File: config.mk
export PLATFORM = ihp-sg13g2
export DESIGN_NAME = bus_responder
export DESIGN_NICKNAME = d
export VERILOG_FILES = /design/src/rtl/bus_pkg.sv /design/src/rtl/bus_resp_mem.sv /design/src/rtl/bus_responder.sv
export SDC_FILE = /design/constraint.sdc
export NUM_CORES = 2
export LEC_CHECK = 0
export BUFFER_PORTS_ARGS = -buffer_cell sg13g2_buf_2
export CAP_MARGIN = 5
export CORE_ASPECT_RATIO = 0.6
export CORE_MARGIN = 24
export CORE_UTILIZATION = 28
export DETAILED_ROUTE_END_ITERATION = 8
export PLACE_DENSITY = 0.47
export SYNTH_ARGS = -nofsm -noshare
export SYNTH_HDL_FRONTEND = slang
export SYNTH_SLANG_ARGS = --single-unit
File: constraint.sdc
create_clock -name clk -period 4.4 [get_ports clk]
set_input_delay 0.66 -clock clk [delete_from_list [all_inputs] [get_ports clk]]
set_output_delay 0.66 -clock clk [all_outputs]
set_load 0.005 [all_outputs]
File: src/rtl/bus_pkg.sv
// rtl/bus_pkg.sv - shared widths, responder state encoding and error-count limit
package bus_pkg;

   localparam int ADDR_W_DEF = 8;
   localparam int DATA_W_DEF = 16;
   localparam logic [7:0] ERR_MAX = 8'd255;

   typedef enum logic [2:0] {
      IDLE    = 3'd0,
      ADDR    = 3'd1,
      WAIT    = 3'd2,
      ACK     = 3'd3,
      RELEASE = 3'd4
   } resp_state_t;

endpackage

File: src/rtl/bus_resp_mem.sv
// rtl/bus_resp_mem.sv - responder register file, sync write / async read
module bus_resp_mem
   import bus_pkg::*;
#(
   parameter int ADDR_W = ADDR_W_DEF,
   parameter int DATA_W = DATA_W_DEF
) (
   input  logic              clk,
   input  logic              i_we,
   input  logic [ADDR_W-1:0] i_waddr,
   input  logic [DATA_W-1:0] i_wdata,
   input  logic [ADDR_W-1:0] i_raddr,
   output logic [DATA_W-1:0] o_rdata
);

   logic [DATA_W-1:0] r_mem [2**ADDR_W];

   // Read port sees the pre-edge contents, so a same-edge write is not forwarded.
   assign o_rdata = r_mem[i_raddr];

   always_ff @(posedge clk) begin
      if (i_we) begin
         r_mem[i_waddr] <= i_wdata;
      end
   end

endmodule

File: src/rtl/bus_responder.sv
// rtl/bus_responder.sv - as/ds handshake target returning register-file words on data/da
module bus_responder
   import bus_pkg::*;
#(
   parameter int ADDR_W      = ADDR_W_DEF,
   parameter int DATA_W      = DATA_W_DEF,
   parameter int WAIT_CYCLES = 2
) (
   input  logic              clk,
   input  logic              rst,
   input  logic [ADDR_W-1:0] addr,
   input  logic              as,
   input  logic              rw,
   input  logic              ds,
   output logic              da,
   output logic [DATA_W-1:0] data,
   input  logic              load_en,
   input  logic [ADDR_W-1:0] load_addr,
   input  logic [DATA_W-1:0] load_data,
   output logic              busy,
   output logic [7:0]        err_cnt
);

   localparam logic [3:0] WAIT_LOAD = (WAIT_CYCLES == 0) ? 4'd0 : 4'(WAIT_CYCLES - 1);

   resp_state_t       r_state;
   resp_state_t       w_state_nxt;
   logic [3:0]        r_cnt;
   logic [3:0]        w_cnt_nxt;
   logic [ADDR_W-1:0] r_addr_q;
   logic              r_rw_q;
   logic              r_da;
   logic [DATA_W-1:0] r_data;
   logic              r_busy;
   logic [7:0]        r_err_cnt;
   logic              w_abort;
   logic              w_ack_enter;
   logic              w_ack_exit;
   logic              w_err_inc;
   logic [DATA_W-1:0] w_rdata;

   bus_resp_mem #(
      .ADDR_W (ADDR_W),
      .DATA_W (DATA_W)
   ) u_mem (
      .clk     (clk),
      .i_we    (load_en),
      .i_waddr (load_addr),
      .i_wdata (load_data),
      .i_raddr (r_addr_q),
      .o_rdata (w_rdata)
   );

   always_comb begin
      w_state_nxt = r_state;
      w_cnt_nxt   = r_cnt;
      w_abort     = 1'b0;
      w_ack_enter = 1'b0;
      w_ack_exit  = 1'b0;
      case (r_state)
         IDLE: begin
            if (as) w_state_nxt = ADDR;
         end
         ADDR: begin
            if (ds) begin
               if (WAIT_CYCLES == 0) begin
                  w_state_nxt = ACK;
                  w_ack_enter = 1'b1;
               end else begin
                  w_state_nxt = WAIT;
                  w_cnt_nxt   = WAIT_LOAD;
               end
            end else if (!as) begin
               w_state_nxt = IDLE;
               w_abort     = 1'b1;
            end
         end
         WAIT: begin
            if (!ds || !as) begin
               w_state_nxt = IDLE;
               w_abort     = 1'b1;
            end else if (r_cnt == 4'd0) begin
               w_state_nxt = ACK;
               w_ack_enter = 1'b1;
            end else begin
               w_cnt_nxt = r_cnt - 4'd1;
            end
         end
         ACK: begin
            // Only ds ends the data phase; as may already be low here.
            if (!ds) begin
               w_state_nxt = RELEASE;
               w_ack_exit  = 1'b1;
            end
         end
         RELEASE: begin
            if (!as) w_state_nxt = IDLE;
         end
         default: w_state_nxt = IDLE;
      endcase
   end

   assign w_err_inc = w_abort | (w_ack_enter & ~r_rw_q);

   always_ff @(posedge clk or posedge rst) begin
      if (rst) begin
         r_state   <= IDLE;
         r_cnt     <= 4'd0;
         r_addr_q  <= '0;
         r_rw_q    <= 1'b0;
         r_da      <= 1'b0;
         r_data    <= '0;
         r_busy    <= 1'b0;
         r_err_cnt <= 8'd0;
      end else begin
         r_state <= w_state_nxt;
         r_cnt   <= w_cnt_nxt;
         r_busy  <= (w_state_nxt != IDLE);
         if (r_state == IDLE && as) begin
            r_addr_q <= addr;
            r_rw_q   <= rw;
         end
         if (w_ack_enter) begin
            r_da   <= 1'b1;
            r_data <= r_rw_q ? w_rdata : '0;
         end else if (w_ack_exit) begin
            r_da   <= 1'b0;
            r_data <= '0;
         end
         if (w_err_inc && r_err_cnt != ERR_MAX) begin
            r_err_cnt <= r_err_cnt + 8'd1;
         end
      end
   end

   assign da      = r_da;
   assign data    = r_data;
   assign busy    = r_busy;
   assign err_cnt = r_err_cnt;

endmodule

After elaboration in Yosys (flattened, before gate mapping)
Memory sizes are Yosys's and may differ from the RTL's.
Cells that the tools add are included.
{ "totals": {"output_inout_bits": 26, "input_bits": 38, "ram_bits": 4096, "reg_bits": 42, "mem_count": 1, "word_cells": 60} }
{ "mem_list": {"columns": ["name", "words", "width", "rd", "rd_ports_with_merged_regs", "write_ports", "line_no", "source"], "rows": [
  ["u_mem.r_mem", 256, 16, 1, 0, 1, "bus_resp_mem.sv:16", "logic [DATA_W-1:0] r_mem [2**ADDR_W];"]
]} }
{ "classes": {"n_addsub": 2, "n_bitwise": 3, "n_reduce_logical": 11, "muxes": 27, "n_eq_ne": 8} }
{ "op_table": {"columns": ["operator", "n"], "rows": [
  ["16-bit 2-to-1 mux", 3],
  ["3-bit 2-to-1 mux", 6],
  ["3-bit one-hot mux with 5 select lines", 1],
  ["1-bit 2-to-1 mux", 12],
  ["4-bit 2-to-1 mux", 3],
  ["8-bit by 1-bit adder with 8-bit output, second input constant", 1],
  ["8-bit inequality test, second input constant", 1],
  ["4-bit one-hot mux with 2 select lines", 1],
  ["3-bit by 2-bit equality test with 1-bit output, second input constant", 2],
  ["2-bit inequality test, second input constant", 3],
  ["4-bit logical NOT", 1],
  ["4-bit AND reduction", 1],
  ["2-bit nonzero test", 2],
  ["4-bit by 1-bit subtractor with 4-bit output, second input constant", 1],
  ["3-bit by 1-bit equality test with 1-bit output, second input constant", 1],
  ["3-bit equality test, second input constant", 1],
  ["3-bit logical NOT", 1],
  ["3-bit nonzero test", 1],
  ["1-bit logical AND", 2],
  ["1-bit logical NOT", 2],
  ["1-bit one-hot mux with 2 select lines", 1],
  ["1-bit bitwise AND", 1],
  ["1-bit logical OR", 1],
  ["1-bit NOT", 1],
  ["1-bit bitwise OR", 1]
]} }

Depth between registers and ports, before layout
{ "logic_depth": {"ltp_word": 7, "mapped_depth": 13, "mapped_depth_nobuf": 8} }

Hierarchy
From an unflattened synthesis, not the netlist that was laid out.
{ "hier_totals": {"hier_cells": 12479, "hier_area_um2": 357868.2} }
{ "modules_own_cells": {"columns": ["mod", "seq_area_each_um2", "area_each_um2", "n_inst", "cells_per_inst"], "rows": [
  ["bus_resp_mem", 200658.1, 354385.2, 1, 12304],
  ["bus_responder", 2057.5, 3483.0, 1, 175]
]} }

Worst setup path after synthesis
OpenSTA, ideal clock, no wires.
{ "synth_path": {"kind": "input to register", "startpoint": "in load_addr[2]", "endpoint": "mem u_mem.r_mem[143][10] (netlist bit)", "n_path_buf": 6, "slack_ps": 2618, "required_time_ps": 4278, "arrival_time_ps": 1660, "setup_ps": 122, "path_stages": 10, "cell_sequence": "buf_2 and3_1 buf_2 nand3_1 buf_4 buf_4 nor2_1 buf_4 buf_4 mux2_1"} }
{ "synth_lines": {"columns": ["item", "line_no", "source"], "rows": [
  ["start: declaration", "bus_responder.sv:18", "input logic [ADDR_W-1:0] load_addr,"],
  ["end: declaration", "bus_resp_mem.sv:16", null]
]} }
No word-level cell before the write port.

Final worst setup path
{ "layout_path": {"startpoint": "reg r_addr_q[2]", "endpoint": "reg r_data[2], in the netlist data[2]"} }
{ "layout_between": {"elab_chain_len": 3} }
{ "layout_rtl": {"columns": ["item", "line_no", "source"], "rows": [
  ["start: declaration", "bus_responder.sv:30", "logic [ADDR_W-1:0] r_addr_q;"],
  ["start signal: assignment", "bus_responder.sv:120", "r_addr_q <= addr;"],
  ["memory read 256 x 16 bit", null, null],
  ["16-bit 2-to-1 mux", "bus_responder.sv:125", "r_data <= r_rw_q ? w_rdata : '0;"],
  ["16-bit 2-to-1 mux", "bus_responder.sv:123", "if (w_ack_enter) begin"],
  ["end signal: assignment", "bus_responder.sv:125", null],
  ["end: declaration", "bus_responder.sv:33", "logic [DATA_W-1:0] r_data;"]
]} }
No other way between the ends.
A chain may end at the register's enable or synchronous reset.

==> flow_summary.ini <==
[detailed_routing]
firstDrtPassIters = 5
viasPerCell = 6.29
drtAntennaViolNets = 0
drt-total-wl_um = 1040000
via_count = 115769
drt_iter0_drc = 5709
post_drt_wl_per_cell_um = 56.6
drc = 0

[timing]
min_period_ps = 3750
hold_viol_final = 0
slew_violations = 0
final.setup.tns_ps = 0
post-route-period-util_pct = 85.2
slew-limit-headroom_pct = 55.5
clock_skew_ps = 29.8
timing.fmax_mhz = 267
rsz0062_at_grt = no
drv_fanout = 8
setup_viol = 0
tightest_slew_ps = 1120

[synth]
synth_cells = 12856
synth_warnings = 1
syn_area_per_cell_sq_um = 27.7
ys.flop_type = dfrbpq_1
synth_cell_type_count = 40
synth_area_sq_um = 356000
ys_ff_latch = 4138
yosysSeqAreaShare_pct = 56.9

[final_layout]
nets = 18340
layout.cells.non_filler = 18394
final_cell_mix = mux2_1 (4418), dfrbpq_1 (4138), tiehi (4096)
fillCellCount = 78245
final_cell_area_sq_um = 416000
syn2layout_area_growth_pct = 16.8
drive_gt1_share_pct = 7.02
postLayoutCoreUtil_pct = 32.9
mostFrequentLayoutCell = mux2_1

[worst_setup_path]
crit_type = flop to flop
rr_worst_depth = 12
worstPathRequired_ps = 4830
r2r_start = r_addr_q[2]
r2r_setup_slack_ps = 650
critPathMaxFanout = 8
endpoint_kind = flop
start_kind = flop
r2r-end = data[2]
arrival_ps = 4170

[place]
hpwlAfterDp_um = 817000
dpl.cell_count = 17627
portBuffers = 63
place_area_sq_um = 383000
place_congestion = 0.500

[hold_path]
min_path_cells = 1
min-delay-start = err_cnt[3]
min_path_type = flop to flop
hold-path-endpoint = err_cnt[3]

[power]
p_int_w = 0.0890
combPwrFrac_pct = 22.4
p_sw_w = 0.0276
p_clk_share_pct = 31.1
switching_share_pct = 23.6
fin_total_pwr_w = 0.117
max-vdd-ir-drop_mv = 11.0
seq_power_share_pct = 46.5
p_leak_nw = 55700
p_per_area_nw_per_um2 = 281

[run_status]
status = complete, but fails checks
violations = fanout limit

[floorplan]
rows = 230
pin_count = 64
dieArea_sq_um = 1390000
start_util_pct = 28.1
core_sq_um = 1270000
die_height_um = 921
tap_cells = 0
die_w_um = 1500

[global_route]
grt_max_degree = 9
grt_pass1_wl_um = 1370000
grt_overflow_total = 0
antenna_found_initial = 47
grt_pass1_vias = 128505
grtUsageTotal_pct = 9.35

[job]
maxCapViolCount = 0

[cts]
clkSlewWorstSetupHoldPaths_ps = 30
cts-root-buf = buf_16
clockBufferDepth = 5
cts_tree = done
ctsResizeCount = 0
htree_levels = 7
cts.sinks = 4138
clk_latency_ps = 550
holdBufCountCts = 6
cts_buffers = 667
cts_setup_buffers = 0
==> sequential cells by signal (all words and copies together), names as in the netlist <==
signal / flops
r_rw_q: 1
da: 1
err_cnt: 8
r_addr_q: 8
r_state: 3
u_mem.r_mem: 4096
r_cnt: 4
busy: 1
data: 16
==> layer usage <==
layer   wire [um]  vias up  part of all wire [%]  GRT usage (%)
Metal1          -    58225                     -              -
Metal2     420000    55517                    40           16.9
Metal3     581000     1827                    56           19.3
Metal4      24500      200                   2.4          0.334
Metal5      16000        -                   1.5          0.484
==> worst max-delay path by stage <==
| stage | from | end | slack [ps] | cells past startpoint |
|---|---|---|---|---|
| after CTS | r_addr_q[2] | data[2] | 430 | 12 |
| final | r_addr_q[2] | data[2] | 650 | 12 |
| after detailed placement | r_addr_q[2] | data[2] | 490 | 12 |
| after global placement | r_addr_q[2] | data[2] | 490 | 12 |
| after floorplan | load_addr[2] | u_mem.r_mem[143][10] | 2620 | 10 |
| after global routing | r_addr_q[2] | data[3] | 510 | 15 |
==> synth_stat cells (all sizes together), types with 22 or more instances <==
master	n	area share (%)
nand2	261	0.53
mux2	4418	23
inv	29	0.047
a22oi	203	0.62
nand4	44	0.13
a221oi	129	0.53
buf	1541	5.9
a21oi	95	0.24
nor2b	35	0.090
or2	22	0.056
nand3	80	0.20
o21ai	228	0.58
and2	28	0.071
nor4	28	0.095
mux4	926	9.9
nor3	49	0.13
nand2b	196	0.50
dfrbpq	4138	57
nor2	345	0.71
==> cells by family (layout without fill, tap and decap cells) <==
family          Yosys count  count (layout)  synth area share [%]
flops                  4138            4138                  56.9
simple gates           1129            1129                  2.69
buf+inv                1570            2963                  5.90
compound gates          668             668                  2.01
xor+xnor                  6               6                0.0245
mux                    5344            5344                  32.4
other cells               1            4146               0.00204
==> power groups by stage <==
stage               Sequential [W]  Clock [W]  Combinational (W)
finish                      0.0543     0.0363             0.0261
detailed placement          0.0547          0             0.0260
CTS                         0.0543     0.0362             0.0260
global placement            0.0547          0             0.0260
floorplan                   0.0543          0             0.0181
global route                0.0544     0.0376             0.0273
==> cell type report <==
| cell class | instances | area, sq um | share of cell area [%] |
|---|---|---|---|
| sequential | 4138 | 203000 | 48.7 |
| multi-input combinational | 7147 | 132000 | 31.8 |
| antenna | 50 | 272 | 0.0654 |
| inverter | 29 | 167 | 0.0401 |
| timing repair buffer | 2223 | 18500 | 4.44 |
| clock buffer | 711 | 32200 | 7.75 |
| tie | 4096 | 29700 | 7.15 |
==> through the flow <==
step,hold WS [ps],setup WS [ps]
after floorplan,267,2620
after global placement,281,488
after detailed placement,280,485
after CTS,57.1,426
after global routing,104,510
final,288,652
==> worst max-delay path, cell delays in order (launching register included) <==
cell and delay, ps:
dfrbpq_1 450, buf_8 230, buf_8 130, buf_1 160
buf_1 190, buf_1 390, mux4_1 370, nor2_1 70
nor4_1 760, o21ai_1 380, buf_2 150, nor4_1 190
a21o_1 120
(Power assumes the default switching activity.)
